### config.mk
export PLATFORM = asap7
export DESIGN_NAME = led_pwm_ctrl
export DESIGN_NICKNAME = d
export VERILOG_FILES = /design/src/rtl/led_pwm_ctrl.sv
export SDC_FILE = /design/constraint.sdc
export NUM_CORES = 1
export LEC_CHECK = 0
export ABC_AREA = 1
export CAP_MARGIN = 40
export CORE_ASPECT_RATIO = 1.1
export CORE_MARGIN = 1.2
export CORE_UTILIZATION = 58
export CORNER = BC
export DETAILED_ROUTE_END_ITERATION = 16
export DONT_BUFFER_PORTS = 1
export PLACE_DENSITY_LB_ADDON = 0.15
export SYNTH_ARGS = -nofsm -noshare
export SYNTH_HDL_FRONTEND = slang
export SYNTH_SLANG_ARGS = --single-unit
export TNS_END_PERCENT = 1
### constraint.sdc
# times in ps, capacitances in fF
create_clock -name mclk -period 220 [get_ports mclk]
set_clock_uncertainty 20 [all_clocks]
set_input_delay 44 -clock mclk [delete_from_list [all_inputs] [get_ports mclk]]
set_output_delay 44 -clock mclk [all_outputs]
set_load 1 [all_outputs]
### src/rtl/led_pwm_ctrl.sv
`timescale 1ns / 1ps
// -----------------------------------------------------------------------------
// led_pwm_ctrl
//   Multi-channel LED PWM controller. A shared prescaler produces count ticks.
//   A shared DW-bit PWM counter advances on each tick. A shared blink frame
//   counter advances once per PWM frame. Each channel has a shadow {mode,duty}
//   register written over the config port. The shadow is copied into the active
//   register only at a frame wrap, so a PWM period is never cut short.
//   Modes: OFF, ON (fixed duty), BLINK (duty on alternate blink phases),
//   BREATHE (level ramps 0..duty..0 one step per frame).
//
// Ports
//   mclk        clock, rising edge
//   mrst_n      asynchronous active-low reset
//   cfg_we      config write strobe (one channel per cycle)
//   cfg_ch      channel index for the write; indices >= NCH are ignored
//   cfg_mode    0 OFF, 1 ON, 2 BLINK, 3 BREATHE
//   cfg_duty    duty (ON/BLINK) or breathe peak (BREATHE)
//   prescale    tick divider, sampled every cycle (0 = tick every cycle)
//   led         registered LED drive, one bit per channel
//   frame_tick  registered one-cycle pulse following each PWM frame wrap
// -----------------------------------------------------------------------------
module led_pwm_ctrl #(
   parameter int NCH = 3,
   parameter int DW  = 8,
   parameter int PSW = 16,
   parameter int BLW = 6
) (
   input  logic           mclk,
   input  logic           mrst_n,
   input  logic           cfg_we,
   input  logic [3:0]     cfg_ch,
   input  logic [1:0]     cfg_mode,
   input  logic [DW-1:0]  cfg_duty,
   input  logic [PSW-1:0] prescale,
   output logic [NCH-1:0] led,
   output logic           frame_tick
);

   localparam logic [1:0] MODE_OFF     = 2'd0;
   localparam logic [1:0] MODE_ON      = 2'd1;
   localparam logic [1:0] MODE_BLINK   = 2'd2;
   localparam logic [1:0] MODE_BREATHE = 2'd3;

   // Shared timebase
   logic [PSW-1:0] psc_q, psc_d;
   logic [DW-1:0]  pwm_q, pwm_d;
   logic [BLW-1:0] blc_q, blc_d;
   logic           tick;
   logic           frame_evt;
   logic           frame_tick_q;
   logic [NCH-1:0] led_q, led_d;

   // Per-channel state
   logic [1:0]     sh_mode_q  [NCH];
   logic [1:0]     sh_mode_d  [NCH];
   logic [DW-1:0]  sh_duty_q  [NCH];
   logic [DW-1:0]  sh_duty_d  [NCH];
   logic [1:0]     act_mode_q [NCH];
   logic [1:0]     act_mode_d [NCH];
   logic [DW-1:0]  act_duty_q [NCH];
   logic [DW-1:0]  act_duty_d [NCH];
   logic [DW-1:0]  lvl_q      [NCH];
   logic [DW-1:0]  lvl_d      [NCH];
   logic           dir_dn_q   [NCH];
   logic           dir_dn_d   [NCH];
   logic [DW-1:0]  eff        [NCH];

   // Using >= rather than == means a prescale lowered below the running count
   // still ticks on the next cycle instead of waiting for a counter wrap.
   always_comb begin
      tick      = (psc_q >= prescale);
      psc_d     = tick ? '0 : psc_q + 1'b1;
      pwm_d     = tick ? pwm_q + 1'b1 : pwm_q;
      frame_evt = tick && (pwm_q == '1);
      blc_d     = frame_evt ? blc_q + 1'b1 : blc_q;
   end

   always_comb begin
      for (int ch = 0; ch < NCH; ch++) begin
         sh_mode_d[ch]  = sh_mode_q[ch];
         sh_duty_d[ch]  = sh_duty_q[ch];
         act_mode_d[ch] = act_mode_q[ch];
         act_duty_d[ch] = act_duty_q[ch];
         lvl_d[ch]      = lvl_q[ch];
         dir_dn_d[ch]   = dir_dn_q[ch];
         eff[ch]        = '0;
         led_d[ch]      = 1'b0;

         if (cfg_we && (cfg_ch == 4'(ch))) begin
            sh_mode_d[ch] = cfg_mode;
            sh_duty_d[ch] = cfg_duty;
         end

         // Commit reads the registered shadow, so a write landing on the same
         // cycle as the frame event is deferred to the following frame.
         if (frame_evt) begin
            act_mode_d[ch] = sh_mode_q[ch];
            act_duty_d[ch] = sh_duty_q[ch];
            if ((sh_mode_q[ch] == MODE_BREATHE) && (act_mode_q[ch] != MODE_BREATHE)) begin
               lvl_d[ch]    = '0;
               dir_dn_d[ch] = 1'b0;
            end else if (act_mode_q[ch] == MODE_BREATHE) begin
               if (!dir_dn_q[ch]) begin
                  if (lvl_q[ch] < act_duty_q[ch]) begin
                     lvl_d[ch] = lvl_q[ch] + 1'b1;
                  end else begin
                     dir_dn_d[ch] = 1'b1;
                     if (lvl_q[ch] != '0) lvl_d[ch] = lvl_q[ch] - 1'b1;
                  end
               end else begin
                  if (lvl_q[ch] != '0) begin
                     lvl_d[ch] = lvl_q[ch] - 1'b1;
                  end else begin
                     dir_dn_d[ch] = 1'b0;
                     if (act_duty_q[ch] != '0) lvl_d[ch] = DW'(1);
                  end
               end
            end
         end

         case (act_mode_q[ch])
            MODE_OFF:     eff[ch] = '0;
            MODE_ON:      eff[ch] = act_duty_q[ch];
            MODE_BLINK:   eff[ch] = blc_q[BLW-1] ? act_duty_q[ch] : '0;
            MODE_BREATHE: eff[ch] = lvl_q[ch];
            default:      eff[ch] = '0;
         endcase

         led_d[ch] = (pwm_q < eff[ch]);
      end
   end

   always_ff @(posedge mclk or negedge mrst_n) begin
      if (!mrst_n) begin
         psc_q        <= '0;
         pwm_q        <= '0;
         blc_q        <= '0;
         frame_tick_q <= 1'b0;
         led_q        <= '0;
         for (int ch = 0; ch < NCH; ch++) begin
            sh_mode_q[ch]  <= MODE_OFF;
            sh_duty_q[ch]  <= '0;
            act_mode_q[ch] <= MODE_OFF;
            act_duty_q[ch] <= '0;
            lvl_q[ch]      <= '0;
            dir_dn_q[ch]   <= 1'b0;
         end
      end else begin
         psc_q        <= psc_d;
         pwm_q        <= pwm_d;
         blc_q        <= blc_d;
         frame_tick_q <= frame_evt;
         led_q        <= led_d;
         for (int ch = 0; ch < NCH; ch++) begin
            sh_mode_q[ch]  <= sh_mode_d[ch];
            sh_duty_q[ch]  <= sh_duty_d[ch];
            act_mode_q[ch] <= act_mode_d[ch];
            act_duty_q[ch] <= act_duty_d[ch];
            lvl_q[ch]      <= lvl_d[ch];
            dir_dn_q[ch]   <= dir_dn_d[ch];
         end
      end
   end

   assign led        = led_q;
   assign frame_tick = frame_tick_q;

endmodule
### asap7_excerpts/config.mk
# From asap7/config.mk (excerpt)
# A value set with ?= is a default, which the design's own settings replace.
export DONT_USE_CELLS          = *x1p*_ASAP7* *xp*_ASAP7*
export DONT_USE_CELLS          += SDF* ICG*
export IO_PLACER_H             ?= M4
export IO_PLACER_V             ?= M5
export PLACE_DENSITY ?= 0.60
export MIN_ROUTING_LAYER       ?= M2
export MIN_CLK_ROUTING_LAYER   ?= M4
export MAX_ROUTING_LAYER       ?= M7
### asap7_excerpts/tech.lef
# From asap7/lef/asap7_tech_1x_201209.lef (excerpt)
LAYER M2
  TYPE ROUTING ;
  DIRECTION HORIZONTAL ;
  WIDTH 0.018 ;
  PITCH 0.045 0.036 ;
END M2
LAYER M3
  TYPE ROUTING ;
  DIRECTION VERTICAL ;
  PITCH 0.036 ;
  WIDTH 0.018 ;
END M3
LAYER M4
  TYPE ROUTING ;
  DIRECTION HORIZONTAL ;
  PITCH 0.048 ;
  WIDTH 0.024 ;
END M4
LAYER M5
  TYPE ROUTING ;
  DIRECTION VERTICAL ;
  PITCH 0.048 ;
  WIDTH 0.024 ;
END M5
LAYER M6
  TYPE ROUTING ;
  DIRECTION HORIZONTAL ;
  PITCH 0.064 ;
  WIDTH 0.032 ;
END M6
LAYER M7
  TYPE ROUTING ;
  DIRECTION VERTICAL ;
  PITCH 0.064 ;
  WIDTH 0.032 ;
  TYPE ROUTING ;
  DIRECTION VERTICAL ;
END M7
# From asap7/lef/asap7sc7p5t_28_R_1x_220121a.lef (excerpt)
SITE asap7sc7p5t
  CLASS CORE ;
  SIZE 0.054 BY 0.270 ;
END asap7sc7p5t
### asap7_excerpts/setRC.tcl
# From asap7/setRC.tcl (excerpt)
# Resistance in kohm and capacitance in fF, per um of wire. Final timing uses extracted values instead.
set_layer_rc -layer M2 -resistance 4.62311E-02 -capacitance 1.84542E-01
set_layer_rc -layer M3 -resistance 3.63251E-02 -capacitance 1.53955E-01
set_layer_rc -layer M4 -resistance 2.03083E-02 -capacitance 1.89434E-01
set_layer_rc -layer M5 -resistance 1.93005E-02 -capacitance 1.71593E-01
set_layer_rc -layer M6 -resistance 1.18619E-02 -capacitance 1.76146E-01
set_layer_rc -layer M7 -resistance 1.25311E-02 -capacitance 1.47030E-01
set_wire_rc -signal -resistance 3.23151E-02 -capacitance 1.73323E-01
set_wire_rc -clock -resistance 5.13971E-02 -capacitance 1.44549E-01
### asap7_excerpts/cells.lib
/* An excerpt, not the whole library; the values are those that the flow read. Cells: for some kinds
   of gate, the type with the most total area after synthesis of run 1. Some cells of the worst
   setup path after layout of run 1 are included. Delay tables are given for some arcs of that path,
   cut to the rows and columns near its slews and loads. Where several tables fit an arc's edges,
   the slowest sets its delay; tables that set no delay on this path are left out. Units and nominal
   conditions, the same in each file, are given once. Everything else is left out. */
/* asap7/lib/NLDM/asap7sc7p5t_AO_RVT_FF_nldm_211120.lib.gz */
library (asap7sc7p5t_AO_RVT_FF_nldm_211120) {
  delay_model : table_lookup;
  capacitive_load_unit (1,ff);
  leakage_power_unit : "1pW";
  time_unit : "1ps";
  voltage_unit : "1V";
  nom_temperature : 0;
  nom_voltage : 0.77;
  operating_conditions (PVT_0P77V_0C) {
    process : 1;
    temperature : 0;
    voltage : 0.77;
  }
  lu_table_template (delay_template_7x7_x1) {
    variable_1 : input_net_transition;
    variable_2 : total_output_net_capacitance;
  }
  cell (AO21x1_ASAP7_75t_R) {
    area : 0.08748;
    pin (Y) {
      direction : output;
      function : "(A1 * A2) + (B)";
      timing () {
        related_pin : "B";
        timing_sense : positive_unate;
        timing_type : combinational;
        when : "(!A1 * A2)";
        cell_rise (delay_template_7x7_x1) {
          index_1 ("10, 20");
          index_2 ("0.72, 1.44, 2.88");
          values ( \
            "11.8318, 13.9384, 17.8686", \
            "13.9533, 16.1035, 20.0729" \
          );
        }
      }
    }
    pin (A1) {
      direction : input;
      capacitance : 0.620008;
    }
    pin (A2) {
      direction : input;
      capacitance : 0.634173;
    }
    pin (B) {
      direction : input;
      capacitance : 0.634463;
    }
  }
}
/* asap7/lib/NLDM/asap7sc7p5t_INVBUF_RVT_FF_nldm_220122.lib.gz */
library (asap7sc7p5t_INVBUF_RVT_FF_nldm_211120) {
  lu_table_template (delay_template_7x7_x1) {
    variable_1 : input_net_transition;
    variable_2 : total_output_net_capacitance;
  }
  cell (BUFx6f_ASAP7_75t_R) {
    area : 0.1458;
    pin (Y) {
      direction : output;
      function : "A";
      timing () {
        related_pin : "A";
        timing_sense : positive_unate;
        timing_type : combinational;
        cell_fall (delay_template_7x7_x1) {
          index_1 ("10, 20, 40, 80");
          index_2 ("2.88, 5.76, 11.52");
          values ( \
            "13.3651, 14.9841, 17.745", \
            "16.4406, 18.0847, 20.795", \
            "20.8547, 22.59, 25.426", \
            "27.0463, 28.9333, 31.9833" \
          );
        }
      }
    }
    pin (A) {
      direction : input;
      capacitance : 1.33316;
    }
  }
}
/* asap7/lib/NLDM/asap7sc7p5t_OA_RVT_FF_nldm_211120.lib.gz */
library (asap7sc7p5t_OA_RVT_FF_nldm_211120) {
  lu_table_template (delay_template_7x7_x1) {
    variable_1 : input_net_transition;
    variable_2 : total_output_net_capacitance;
  }
  cell (OAI21x1_ASAP7_75t_R) {
    area : 0.11664;
    leakage_power () {
      value : 91.5746;
    }
    pin (Y) {
      direction : output;
      function : "(!A1 * !A2) + (!B)";
      timing () {
        related_pin : "A2";
        timing_sense : negative_unate;
        timing_type : combinational;
        cell_fall (delay_template_7x7_x1) {
          index_1 ("10, 20, 40");
          index_2 ("2.88, 5.76, 11.52");
          values ( \
            "11.5487, 17.3292, 28.7951", \
            "13.3661, 19.3591, 30.8321", \
            "16.1787, 22.8269, 34.9538" \
          );
        }
      }
    }
    pin (A1) {
      direction : input;
      capacitance : 1.23921;
    }
    pin (A2) {
      direction : input;
      capacitance : 1.07892;
    }
    pin (B) {
      direction : input;
      capacitance : 1.37889;
    }
  }
}
/* asap7/lib/NLDM/asap7sc7p5t_SIMPLE_RVT_FF_nldm_211120.lib.gz */
library (asap7sc7p5t_SIMPLE_RVT_FF_nldm_250407) {
  lu_table_template (delay_template_7x7) {
    variable_1 : input_net_transition;
    variable_2 : total_output_net_capacitance;
  }
  cell (NAND2x1_ASAP7_75t_R) {
    area : 0.08748;
    cell_leakage_power : 73.0228;
    leakage_power () {
      value : 73.0228;
    }
    pin (Y) {
      direction : output;
      function : "(!A) + (!B)";
      timing () {
        related_pin : "B";
        timing_sense : negative_unate;
        timing_type : combinational;
        cell_fall (delay_template_7x7) {
          index_1 ("10, 20");
          index_2 ("0.72, 1.44, 2.88");
          values ( \
            "6.2146, 8.04685, 11.0664", \
            "7.52647, 9.95867, 13.8238" \
          );
        }
      }
    }
    pin (A) {
      direction : input;
      capacitance : 1.07898;
    }
    pin (B) {
      direction : input;
      capacitance : 1.08055;
    }
  }
  cell (NOR2x1_ASAP7_75t_R) {
    area : 0.08748;
    cell_leakage_power : 45.8729;
    leakage_power () {
      value : 45.8729;
    }
    pin (Y) {
      direction : output;
      function : "(!A * !B)";
      timing () {
        related_pin : "B";
        timing_sense : negative_unate;
        timing_type : combinational;
        cell_rise (delay_template_7x7) {
          index_1 ("5, 10, 20, 40, 80");
          index_2 ("0.72, 1.44, 2.88, 5.76");
          values ( \
            "5.97304, 7.93538, 11.7201, 19.1487", \
            "7.35075, 9.4301, 13.2457, 20.7021", \
            "9.11875, 11.9025, 16.3684, 23.8618", \
            "11.4874, 15.1058, 20.9371, 30.0901", \
            "14.5919, 19.3293, 27.0275, 39.0425" \
          );
        }
      }
    }
    pin (A) {
      direction : input;
      capacitance : 1.08944;
    }
    pin (B) {
      direction : input;
      capacitance : 1.10419;
    }
  }
  cell (XOR2x2_ASAP7_75t_R) {
    area : 0.16038;
    cell_leakage_power : 157.72;
    leakage_power () {
      value : 157.72;
    }
    pin (Y) {
      direction : output;
      function : "(A * !B) + (!A * B)";
      timing () {
        related_pin : "A";
        timing_sense : non_unate;
        timing_type : combinational;
        cell_rise (delay_template_7x7) {
          index_1 ("20, 40");
          index_2 ("1.44, 2.88");
          values ( \
            "27.5547, 30.1879", \
            "31.3886, 34.001" \
          );
        }
      }
    }
    pin (A) {
      direction : input;
      capacitance : 0.995826;
    }
    pin (B) {
      direction : input;
      capacitance : 1.08174;
    }
  }
}
/* asap7/lib/NLDM/asap7sc7p5t_SEQ_RVT_FF_nldm_220123.lib */
library (asap7sc7p5t_SEQ_RVT_FF_nldm_220123) {
  lu_table_template (delay_template_7x7) {
    variable_1 : input_net_transition;
    variable_2 : total_output_net_capacitance;
  }
  cell (DFFASRHQNx1_ASAP7_75t_R) {
    area : 0.37908;
    leakage_power () {
      value : 190.671;
    }
    pin (QN) {
      direction : output;
      function : "IQN";
      timing () {
        related_pin : "CLK";
        timing_sense : non_unate;
        timing_type : rising_edge;
        cell_fall (delay_template_7x7) {
          index_1 ("5, 10, 20");
          index_2 ("1.44, 2.88, 5.76");
          values ( \
            "40.4407, 46.7566, 56.3899", \
            "41.9779, 48.2945, 57.9249", \
            "44.7739, 51.0991, 60.73" \
          );
        }
      }
    }
    pin (CLK) {
      direction : input;
      capacitance : 0.503152;
    }
    pin (D) {
      direction : input;
      capacitance : 0.623429;
    }
    pin (RESETN) {
      direction : input;
      capacitance : 0.802909;
    }
    pin (SETN) {
      direction : input;
      capacitance : 1.16446;
    }
    ff (IQN,IQNN) {
      clear : "!SETN";
      clocked_on : "CLK";
      next_state : "!D";
      preset : "!RESETN";
    }
  }
}
# Cells and area after synthesis of run 1, for the excerpt's cell types
# synth_cell_usage
cell_type,count,total_area_um2
DFFASRHQNx1,121,45.869
NOR2x1,170,14.872
NAND2x1,152,13.297
OAI21x1,101,11.781
XOR2x2,58,9.302
AO21x1,82,7.173
BUFx6f,4,0.583
types not in the excerpt (27),376,34.875
all cells,1064,137.752

# Cell delays on the worst setup path of the routed design of run 1
# Loads are pin plus wire capacitance. Wire resistance can move a delay away from a plain table lookup.
# layout_path_start
path_kind,register to register
launch_clk_at_ps,62.6
# layout_arcs
cell_type,arc,edge_in_out,input_wire_delay_ps,input_slew_ps,fanout,output_load_fF,cell_delay_ps
DFFASRHQNx1,CLK->QN,rise->fall,0.0,13.4,2,2.19,46.1
XOR2x2,A->Y,fall->rise,0.3,23.8,1,2.73,30.4
NAND2x2,A->Y,rise->fall,0.5,13.2,2,2.53,8.1
NOR2x1,B->Y,fall->rise,0.3,10.1,2,2.31,11.7
NAND2x1,B->Y,rise->fall,0.2,17.4,2,2.47,12.0
AOI21x1,B->Y,fall->rise,0.1,16.3,1,1.24,12.1
OAI21x1,A2->Y,rise->fall,0.1,14.6,3,4.01,14.5
BUFx6f,A->Y,fall->fall,0.6,24.7,4,8.48,20.2
BUFx12f,A->Y,fall->fall,0.7,11.8,24,24.81,15.3
NOR2x1,B->Y,fall->rise,11.0,37.5,1,1.11,13.0
AO21x1,B->Y,rise->rise,0.1,16.7,1,0.71,13.2
# layout_capture
arrival_ps,273.2
required_ps,246.3
slack_ps,-26.9

==> results of run 1 <==
final cells by class:
type	instances	area share
Tap cell	118	0.02002
Clock inverter	14	0.01018
Timing Repair Buffer	263	0.1380
Multi-Input combinational cell	775	0.4809
Clock buffer	18	0.02095
Inverter	121	0.03240
Tie cell	121	0.03079
Sequential cell	121	0.2668
how the worst max path moves through the flow:
stage | startpoint | depth (start not counted) | endpoint
floorplan | psc_q[1]$_DFF_PN0_ | 12 | psc_q[14]$_DFF_PN0_
detailed placement | psc_q[15]$_DFF_PN0_ | 10 | act_duty_q[13]$_DFFE_PN0P_
global placement | psc_q[5]$_DFF_PN0_ | 10 | act_duty_q[21]$_DFFE_PN0P_
CTS | psc_q[1]$_DFF_PN0_ | 12 | psc_q[14]$_DFF_PN0_
global route | psc_q[1]$_DFF_PN0_ | 12 | psc_q[14]$_DFF_PN0_
finish | psc_q[15]$_DFF_PN0_ | 10 | act_duty_q[13]$_DFFE_PN0P_
kinds of logic (layout without fill, tap and decap cells):
family                     after synthesis  count (layout)  share of synthesized area
other                                    1             121                  0.0003175
buffers and inverters                  167             416                    0.06933
xor gates and xnor gates                70              70                    0.08171
DFF                                    121             121                     0.3330
and+or+nand+nor                        444             444                     0.3102
AOI/OAI and AO/OA                      260             260                     0.2045
adders and majority gates                1               1                  0.0009526
state kept, by name, summed over array words and instances, names as in the netlist:
name / cells
blc_q: 6
frame_tick: 1
lvl_q: 24
led: 3
act_mode_q: 6
dir_dn_q: 3
pwm_q: 8
sh_duty_q: 24
act_duty_q: 24
sh_mode_q: 6
psc_q: 16
through the flow:
step / setup WS, ps / util / hold WS [ps] / total power, W / std cells
2_1_floorplan: -35.07 / - / 7.097 / 0.001394 / 1184
6_report: -26.91 / 0.7374 / 2.424 / 0.002529 / 1551
3_5_place_dp: -21.53 / 0.6896 / 16.25 / 0.001544 / 1456
4_1_cts: -20.48 / 0.7355 / 0.2272 / 0.002526 / 1549
3_3_place_gp: -17.61 / 0.6896 / 16.03 / 0.001538 / 1456
5_1_grt: -32.08 / 0.7374 / 0.1934 / 0.002605 / 1551
layout by cell type (no fill, tap or decap), types with 17 or more instances in the layout:
master / synthesis / final
BUFx3: 19 / 184
NOR2x1: 170 / 167
NAND2x1: 152 / 149
DFFASRHQNx1: 121 / 121
TIEHIx1: 1 / 121
INVx1: 114 / 108
OAI21x1: 101 / 101
AO21x1: 82 / 80
XOR2x2: 58 / 58
BUFx2: 18 / 57
AOI21x1: 44 / 44
AND2x2: 33 / 33
NAND3x1: 26 / 26
AND3x1: 24 / 24
BUFx6f: 4 / 19
OA21x2: 17 / 17
metal layers:
metal,vias up,track usage
M1,3983,-
M2,5448,0.2497
M3,511,0.2278
M4,42,0.02604
M5,0,0.01798
M6,0,0
M7,-,0
worst register-to-register path, stage by stage, from the launching register on:
cell	delay, ps
DFFASRHQNx1	46
XOR2x2	31
NAND2x2	9
NOR2x1	12
NAND2x1	12
AOI21x1	12
OAI21x1	15
BUFx6f	21
BUFx12f	16
NOR2x1	24
AO21x1	13
power by group through the flow:
stage	sequential (W)	combinational, W	clock (W)
2_1_floorplan	0.000829	0.000565	0
3_3_place_gp	0.000830	0.000708	0
3_5_place_dp	0.000829	0.000715	0
4_1_cts	0.000815	0.000790	0.000921
5_1_grt	0.000821	0.000828	0.000956
6_report	0.000816	0.000795	0.000918
repair_timing:
item	in CTS	in global routing
pin swaps	38	10
hold buffers	56	2
hold endpoints to repair	151	4
endpoints found under the setup margin	89	89
setup buffers	5	0
==> key figures, run 1 <==
Status
  – Status: finished, violations left
  – Failing checks: setup timing

CTS
  – CTS H-tree lvls: 4
  – Clock Path Buffers: 2
  – CTS Root Cell: BUFx4
  – TritonCTS clock tree: built
  – Clk sinks: 121
  – Latest clock arrival within the worst-skew pair: 64 ps
  – CTS buffer count: 17
  – Clock slew at reported path FFs: 13 ps

Critical path
  – Worst Path Max Fanout: 24
  – Critical path, cell by cell: XOR2x2, NAND2x2, NOR2x1, NAND2x1, AOI21x1, OAI21x1, BUFx6f, BUFx12f, NOR2x1, AO21x1
  – Worst EP required: 246 ps
  – Crit Reg-Reg Endpoint: act_duty_q[13]$_DFFE_PN0P_
  – R2r worst-path depth: 10
  – CP max-delay cell: DFFASRHQNx1
  – Critical path's top delay family: flip-flops
  – Startpoint types: register
  – Critical Path Max Stage Delay: 46 ps
  – Critical Path End Type: register
  – Crit path kind: reg2reg
  – R2R setup slack: -27 ps
  – Critical path buffers and inverters: 2
  – CP arrival: 273 ps
  – RR Startpoint: psc_q[15]$_DFF_PN0_
  – CP dominant cell by count: NOR2x1

Yosys
  – Top-area cell type share of the netlist area: 0.3330
  – Top cells by area, synth: DFFASRHQNx1, NOR2x1, NAND2x1, OAI21x1, XOR2x2
  – FF+latch count, synth: 121
  – Async SR Flop Fraction: 1.000
  – Commonest cells post-synth: NOR2x1, NAND2x1, DFFASRHQNx1
  – Top FF cell, synth: DFFASRHQNx1
  – Synth area leader: DFFASRHQNx1
  – Synth Area per Inst: roughly 0.13 sq um
  – Cells after synthesis: 1064
  – Register area share after synthesis: 0.3330
  – Synth cell types: 34
  – Netlist Area Pre-Place: 137.8 sq um
  – YS warnings: 1
  – Top-count cell post-synth: NOR2x1

GRT
  – GR Overflow Total: 0
  – GRT Util Overall: 0.1073
  – First-pass GRT wire length: around 4400 microns
  – Pin count of the biggest net entering global routing: 100
  – Vias in the first global route: 9395

Route
  – M4 WL: 264 microns
  – Iter 0 DRT Violations: 155
  – First drt pass iteration count: 4
  – Per-cell routed wire length: 1.718 microns
  – DRT M2 WL: 952 microns
  – Vias/cell: 6.437
  – Routed Antenna Nets: 0
  – Routed WL: 2664 microns
  – Routed vias: 9984
  – Drt drc: 0
  – Detail Route M3 WL: 1400 microns
  – Top Metal Used: M5

Layout
  – # nets final: about 1500
  – FF/Latch Area: approximately 46 sq um
  – Area Growth Syn to Fin: 24.80%
  – Multi-input logic area: 82.67 sq um
  – Share of layout cells above drive strength 1: 0.3154
  – ANT cells: 0
  – Fin area: 171.9 sq um
  – Layout filler cell count: 1211

Power and ir drop
  – Pleak: approximately 120 nW
  – VDD IR max: 7.387 mV
  – P_int: roughly 0.0016 W
  – Sw Pwr: 0.0009029 W
  – Clock network fraction of total power: 0.363
  – Sequential share of power: 0.323
  – Net Sw Frac: 0.3571
  – Comb power frac: 0.314
  – Power Dens Cells: 14710 nW/um^2

Timing
  – Slew at the pin closest to its max-slew limit: about 220 ps
  – Final setup margin: -26.91 ps
  – Minimum clock period: 246.9 ps
  – Fin crit share: 1.122
  – Final setup violating endpoints: 85
  – Unrepaired setup endpoints after global routing: yes
  – Fmax: roughly 4000 MHz
  – Post-Route Setup TNS: -1149 ps
  – Max-slew headroom: 0.2975
  – Final Max Tran Viols: 0
  – Endpoints failing hold: 0

Place
  – IO buf count: 0
  – DP Wirelength: 2050 microns
  – Gpl congestion: 0.5503
  – Cell Area, Placed: 160.8 sq um

Hold path
  – Min-delay src: cfg_duty[4]
  – Tightest Hold Check Type: in2reg
  – Hold Path Depth: 4
  – Hold EP: sh_duty_q[4]$_DFFE_PN0P_

Job
  – # Max-Cap Violations: 0

Floorplanning
  – Die Area: 317.3 sq um
  – Die Span X: roughly 17 microns
  – Die Span Y: 18.56 microns
  – I/O pins: 37
  – Core ar.: 233.1 sq um
  – Initial cell density of the core: 0.5909
  – Cell Rows: 59
Note: power is estimated with default switching activity, not from simulation.
==> inputs of run 2 (changes only) <==
--- a/config.mk
+++ b/config.mk
@@ -7,7 +7,7 @@
 export LEC_CHECK = 0
 export ABC_AREA = 1
 export CAP_MARGIN = 40
-export CORE_ASPECT_RATIO = 1.1
+export CORE_ASPECT_RATIO = 2
 export CORE_MARGIN = 1.2
 export CORE_UTILIZATION = 58
 export CORNER = BC
==> run 2 against run 1 <==
The run still ends with setup timing unresolved; sequential share of layout area is 0.60 points lower; wire length is 9.8% higher; combinational power is 1% higher; register-to-register slack worse by 7 ps; non-clock buffer count is 8 higher; total power is 14% higher; largest power group unchanged; highest routed layer unchanged.
==> key figures, run 2 (synthesis results as in run 1) <==
Status
  – Status: finished, violations left
  – Failing checks: setup timing

Route
  – First drt pass iteration count: 4 (unchanged)
  – Routed Antenna Nets: 0 (unchanged)
  – Routed WL: 2926 microns (+9.8%)
  – Vias/cell: 6.232 (-3.2%)
  – Drt drc: 0 (unchanged)
  – Per-cell routed wire length: 1.830 microns (+6.5%)
  – Iter 0 DRT Violations: 148 (-4.5%)
  – Routed vias: 9965 (-0.19%)

CTS
  – Clk sinks: 121 (unchanged)
  – TritonCTS clock tree: built
  – Clock slew at reported path FFs: 9 ps (-4 ps)
  – Clock Path Buffers: 2 (unchanged)
  – CTS Root Cell: BUFx8
  – CTS buffer count: 17 (unchanged)
  – Latest clock arrival within the worst-skew pair: 62 ps (-2 ps)
  – CTS H-tree lvls: 4 (unchanged)

Layout
  – Commonest non-fill, non-tap cell in the layout: BUFx3
  – ANT cells: 0 (unchanged)
  – Final cell count without fillers: 1599 (+3.1%)
  – Biggest regs: act_duty_q x24, lvl_q x24, sh_duty_q x24
  – Layout filler cell count: 1246 (+2.9%)
  – Commonest cells after routing, fill and taps aside: BUFx3, NOR2x1, NAND2x1
  – Area Growth Syn to Fin: 27.68%
  – Layout Utilization: 0.7502 (+0.01274)
  – # nets final: 1461 (+0.55%)
  – Fin area: 175.9 sq um (+2.3%)
  – Share of layout cells above drive strength 1: 0.3211 (+0.005634)

Place
  – Placed cell count: 1503 (+3.2%)
  – Gpl congestion: 0.5485 (-0.33%)
  – DP Wirelength: 2281 microns (+11%)
  – Cell Area, Placed: 162.6 sq um (+1.1%)
  – IO buf count: 0 (unchanged)

Power and ir drop
  – Power Dens Cells: 16450 nW/um^2 (+12%)
  – Overall power: 0.002893 W (+14%)
  – Pleak: 121.4 nW (+3.8%)
  – VDD IR max: 9.921 mV (+34%)

Critical path
  – R2R setup slack: -34 ps (-7 ps)
  – Critical Path End Type: register
  – R2r worst-path depth: 11 (+1)
  – Worst EP required: 241 ps (-5 ps)
  – Startpoint types: register
  – CP arrival: 275 ps (about the same)
  – Crit Reg-Reg Endpoint: lvl_q[6]$_DFFE_PN0P_
  – Crit path kind: reg2reg
  – Worst Path Max Fanout: 5 (-79%)
  – RR Startpoint: psc_q[9]$_DFF_PN0_

Hold path
  – Tightest Hold Check Type: in2async

GRT
  – GRT Util Overall: 0.1132 (+0.005932)
  – Pin count of the biggest net entering global routing: 102 (+2.0%)
  – GR Overflow Total: 0 (unchanged)
  – First-pass GRT wire length: 4697 microns (+5.9%)
  – Vias in the first global route: 9919 (+5.6%)

Floorplanning
  – Die Span Y: 24.19 microns (+30%)
  – I/O pins: 37 (unchanged)
  – Core ar.: 234.4 sq um (+0.57%)
  – Cell Rows: 80 (+36%)
  – Die Area: 321.7 sq um (+1.4%)
  – Initial cell density of the core: 0.5876 (-0.003342)
  – Die Span X: 13.30 microns (-22%)

Timing
  – Fin crit share: 1.154 (+0.03147)
  – Final setup violating endpoints: 89 (+4.7%)
  – Endpoints failing hold: 0 (unchanged)
  – Final Max Tran Viols: 0 (unchanged)
  – Slew at the pin closest to its max-slew limit: 256.6 ps (+31.82 ps)
  – Max-slew headroom: 0.1981 (-0.09943)
  – Post-Route Setup TNS: -2080 ps (-931.4 ps)
  – Minimum clock period: 253.8 ps (+6.923 ps)
  – Fmax: 3940 MHz (-2.7%)
  – Unrepaired setup endpoints after global routing: yes
  – Final setup margin: -33.83 ps (-6.924 ps)

Job
  – # Max-Cap Violations: 0 (unchanged)
-- run 2: cell count changes in the layout (fill, tap and decap cells not counted), sizes merged --
cell     change
INV          -7
CKINVDC      -2
BUF         +15
-- run 2: cell type report --
| type | count | area (sq um) | share of cell area |
|---|---|---|---|
| multi-input cells | 775 | 82.95 | 0.4716 |
| clock inverters | 5 | 0.4082 | 0.002321 |
| clock buffers | 25 | 6.619 | 0.03764 |
| well taps | 160 | 4.666 | 0.02653 |
| inverters | 121 | 5.526 | 0.03142 |
| tie cells | 121 | 5.293 | 0.03009 |
| repair buffers | 271 | 24.55 | 0.1396 |
| flip-flops and latches | 121 | 45.87 | 0.2608 |
-- run 2: worst max-delay path by stage --
stage / slack [ps] / cells after the start / start / endpoint
6_report: -34 / 11 / psc_q[9]$_DFF_PN0_ / lvl_q[6]$_DFFE_PN0P_
3_3_place_gp: -23 / 10 / psc_q[11]$_DFF_PN0_ / lvl_q[13]$_DFFE_PN0P_
2_1_floorplan: -35 / 12 / psc_q[1]$_DFF_PN0_ / psc_q[14]$_DFF_PN0_
4_1_cts: -23 / 12 / psc_q[1]$_DFF_PN0_ / psc_q[14]$_DFF_PN0_
5_1_grt: -39 / 10 / psc_q[9]$_DFF_PN0_ / lvl_q[8]$_DFFE_PN0P_
3_5_place_dp: -26 / 10 / psc_q[11]$_DFF_PN0_ / lvl_q[14]$_DFFE_PN0P_
-- run 2: per-layer routing --
layer / up-vias / track usage / wire (microns)
M1: 3999 / - / -
M2: 5545 / 0.1904 / 829
M3: 369 / 0.2937 / 1859
M4: 52 / 0.02262 / 157
M5: 0 / 0.03035 / 80
M6: 0 / 0 / 0
M7: - / 0 / 0
-- run 2: worst max-delay path, cell delays in order, from the launching register on --
cell	delay (ps)
DFFASRHQNx1	55
XOR2x2	32
NAND2x1	8
NOR2x1	10
NAND2x1	12
AOI21x1	12
OAI21x1	14
BUFx6f	19
NOR2x2	10
OAI21x1	12
BUFx6f	17
OAI21x1	9
-- run 2: timing repair --
action / 4_1_cts / 5_1_grt
hold endpoints to repair: 151 / 0
cloned: 1 / 0
setup buffers: 11 / 1
setup endpoints to repair: 89 / 91
hold buffers: 53 / 0
pin swaps: 48 / 20
-- run 2: per-stage QoR --
| step | hold slack (ps) | setup WS (ps) |
|---|---|---|
| floorplan | 7.097 | -35.07 |
| global placement | 14.95 | -23.23 |
| detailed placement | 15.05 | -26.18 |
| CTS | 2.309 | -22.94 |
| global route | 0.6638 | -38.83 |
| finish | 1.346 | -33.83 |
-- run 2: where the power goes --
part | internal [W] | total [W] | switching [W]
combinational | 0.000393 | 0.000806 | 0.000413
sequential | 0.000731 | 0.000820 | 0.0000896
clock | 0.000858 | 0.00127 | 0.000408
==> inputs of run 3 (changes only) <==
--- a/config.mk
+++ b/config.mk
@@ -13,7 +13,7 @@
 export CORNER = BC
 export DETAILED_ROUTE_END_ITERATION = 16
 export DONT_BUFFER_PORTS = 1
-export PLACE_DENSITY_LB_ADDON = 0.15
+export PLACE_DENSITY = 0.79
 export SYNTH_ARGS = -nofsm -noshare
 export SYNTH_HDL_FRONTEND = slang
 export SYNTH_SLANG_ARGS = --single-unit
==> run 3 against run 2 <==
Sequential cell count is the same; critical endpoint is now lvl_q[5]$_DFFE_PN0P_; global-route usage grew 0.57 points; register-to-register slack improved by 4 ps; die area unchanged; the run ends with hold timing, setup timing unresolved; sequential share of layout area is 0.065 points higher; non-clock buffer count decreased by 5; first-iteration DRC count decreased by 15%.
==> key figures, run 3 (synthesis results as in run 1) <==
GRT
  – First-pass GRT wire length: 4940 microns (+5.2%)
  – Gr busiest metal: M3
  – GRT Util Overall: 0.1189 (+0.005727)
  – Pin count of the biggest net entering global routing: 98 (-3.9%)
  – Grt M4 use: 0.02433 (+0.001712)
  – Vias in the first global route: 10210 (+2.9%)
  – M3 Use GR: 0.3094 (+0.01568)
  – M2 GRT Util: 0.1987 (+0.008303)
  – GR Overflow Total: 0 (unchanged)

Critical path
  – RR Startpoint: psc_q[11]$_DFF_PN0_
  – Critical path's top delay family: compound AO/OA/AOI/OAI gates
  – Worst EP required: 241 ps (about the same)
  – R2R setup slack: -29 ps (+4 ps)
  – Crit path depth: 10 (-1)
  – CP dominant cell by count: OAI21x1
  – Crit path launch: psc_q[11]$_DFF_PN0_
  – Crit Reg-Reg Endpoint: lvl_q[5]$_DFFE_PN0P_
  – R2r worst-path depth: 10 (-1)
  – Critical path buffers and inverters: 2 (unchanged)
  – Critical path, cell by cell: XOR2x1, NAND2x1, OAI21x1, AOI21x1, OAI21x1, BUFx3, NAND3x1, BUFx6f, OAI21x1, OAI21x1
  – CP max-delay cell: DFFASRHQNx1
  – Startpoint types: register
  – CP arrival: 270 ps (-5 ps)
  – Worst Path Max Fanout: 8 (+3)
  – Crit path kind: reg2reg
  – Critical Path End Type: register
  – Critical Path Max Stage Delay: 54 ps (about the same)
  – CP Capture Point: lvl_q[5]$_DFFE_PN0P_

Place
  – Cell Area, Placed: 162.8 sq um (+0.11%)
  – IO buf count: 0 (unchanged)
  – Gpl congestion: 0.5761 (+5.0%)
  – DP Wirelength: 2331 microns (+2.2%)

CTS
  – Latest clock arrival within the worst-skew pair: 61 ps (-2 ps)
  – TritonCTS clock tree: built
  – Clock Path Buffers: 2 (unchanged)
  – CTS H-tree lvls: 4 (unchanged)
  – Clk sinks: 121 (unchanged)
  – CTS buffer count: 17 (unchanged)
  – Clock slew at reported path FFs: 11 ps (+2 ps)
  – CTS Root Cell: BUFx8

Timing
  – Worst Hold Margin: -4.554 ps (-5.900 ps)
  – Slew at the pin closest to its max-slew limit: 265.6 ps (+9.015 ps)
  – Endpoints failing hold: 4 (+4)
  – Final setup margin: -29.35 ps (+4.480 ps)
  – Fmax: 4010 MHz (+1.8%)
  – Fin crit share: 1.133 (-0.02036)
  – Unrepaired setup endpoints after global routing: yes
  – Max-slew headroom: 0.1699 (-0.02817)
  – Final Max Tran Viols: 0 (unchanged)
  – Minimum clock period: 249.3 ps (-4.480 ps)
  – Final setup violating endpoints: 88 (-1.1%)

Route
  – First drt pass iteration count: 4 (unchanged)
  – Vias/cell: 6.372 (+2.2%)
  – Per-cell routed wire length: 1.917 microns (+4.8%)
  – Drt drc: 0 (unchanged)
  – Routed WL: 3060 microns (+4.6%)
  – Routed vias: 10169 (+2.0%)
  – Iter 0 DRT Violations: 126 (-15%)
  – Routed Antenna Nets: 0 (unchanged)

Layout
  – Area Growth Syn to Fin: 27.36%
  – Share of layout cells above drive strength 1: 0.3175 (-0.003508)
  – Biggest regs: act_duty_q x24, lvl_q x24, sh_duty_q x24
  – FF/Latch Area: 45.87 sq um (unchanged)
  – ANT cells: 0 (unchanged)
  – Commonest cells after routing, fill and taps aside: BUFx3, NOR2x1, NAND2x1
  – Multi-input logic area: 82.73 sq um (-0.26%)
  – Commonest non-fill, non-tap cell in the layout: BUFx3
  – Fin area: 175.4 sq um (-0.25%)
  – # nets final: 1456 (-0.34%)
  – Layout filler cell count: 1087 (-13%)

Floorplanning
  – Die Span Y: 24.19 microns (unchanged)
  – Initial cell density of the core: 0.5876 (unchanged)
  – I/O pins: 37 (unchanged)
  – Core ar.: 234.4 sq um (unchanged)
  – Die Span X: 13.30 microns (unchanged)
  – Die Area: 321.7 sq um (unchanged)
  – Cell Rows: 80 (unchanged)

Status
  – Failing checks: hold timing, setup timing
  – Status: finished, violations left

Job
  – # Max-Cap Violations: 0 (unchanged)

Power and ir drop
  – VDD IR max: 10.11 mV (+1.9%)
  – Power Dens Cells: 16410 nW/um^2 (-0.22%)
  – Overall power: 0.002879 W (-0.47%)
  – Pleak: 120.6 nW (-0.71%)

Hold path
  – Tightest Hold Check Type: in2async
## run 3: changes by cell type in the layout (fill, tap and decap cells not counted), moves of 3 or more
cell,delta
BUFx3,+3
INVx5,+6
BUFx2,-5
BUFx8,-4
BUFx6f,-6
NOR2x2,-5
NOR2x1,+5
## run 3: worst min-delay path: stages
cell and delay, ps:
BUFx2 10, BUFx2 12, BUFx8 24
## run 3: report_power, final
group	total (W)	internal (W)	switching, W
sequential	0.000829	0.000730	0.0000987
combinational	0.000811	0.000392	0.000419
clock	0.00124	0.000767	0.000472
total	0.00288	0.00189	0.000990
## run 3: through the flow
step	util	instances	TNS [ps]	worst slack [ps]	hold WS, ps
global route	0.7483	1596	-2254	-33.27	2.284
global placement	0.6943	1507	-1410	-24.19	15.58
CTS	0.7455	1594	-1522	-25.29	2.239
finish	0.7483	1596	-1842	-29.35	-4.554
detailed placement	0.6943	1507	-1584	-25.89	13.74
floorplan	-	1184	-2266	-35.07	7.097
## run 3: per-layer routing
layer  wire length, microns  share of wire  vias to the layer above
M7                        8         0.0026                        -
M6                        0              0                        2
M5                       85          0.028                        2
M4                      215          0.070                       55
M3                     1935           0.63                      537
M2                      815           0.27                     5583
M1                        -              -                     3990
## run 3: final cells by class
cell class	count	area share
multi-input cells	775	0.4715
flip-flops and latches	121	0.2614
repair buffers	266	0.1367
inverters	121	0.03191
clock buffers	18	0.03158
tie cells	121	0.03017
well taps	160	0.02659
clock inverters	14	0.01006
## run 3: worst min path at each step
stage | startpoint | end | cells past startpoint
final | mrst_n | act_duty_q[0]$_DFFE_PN0P_ | 3
after global routing | cfg_mode[1] | sh_mode_q[5]$_DFFE_PN0P_ | 4
after CTS | cfg_mode[1] | sh_mode_q[5]$_DFFE_PN0P_ | 4
after detailed placement | mrst_n | dir_dn_q[0]$_DFFE_PN0P_ | 0
after global placement | mrst_n | act_mode_q[0]$_DFFE_PN0P_ | 0
after floorplan | mrst_n | act_duty_q[0]$_DFFE_PN0P_ | 0
## run 3: what timing repair did
action	CTS	global route
setup buffers	5	2
pin swaps	27	22
cloned	0	0
hold buffers	50	0
endpoints found under the hold margin	151	0
setup endpoints to repair	88	91
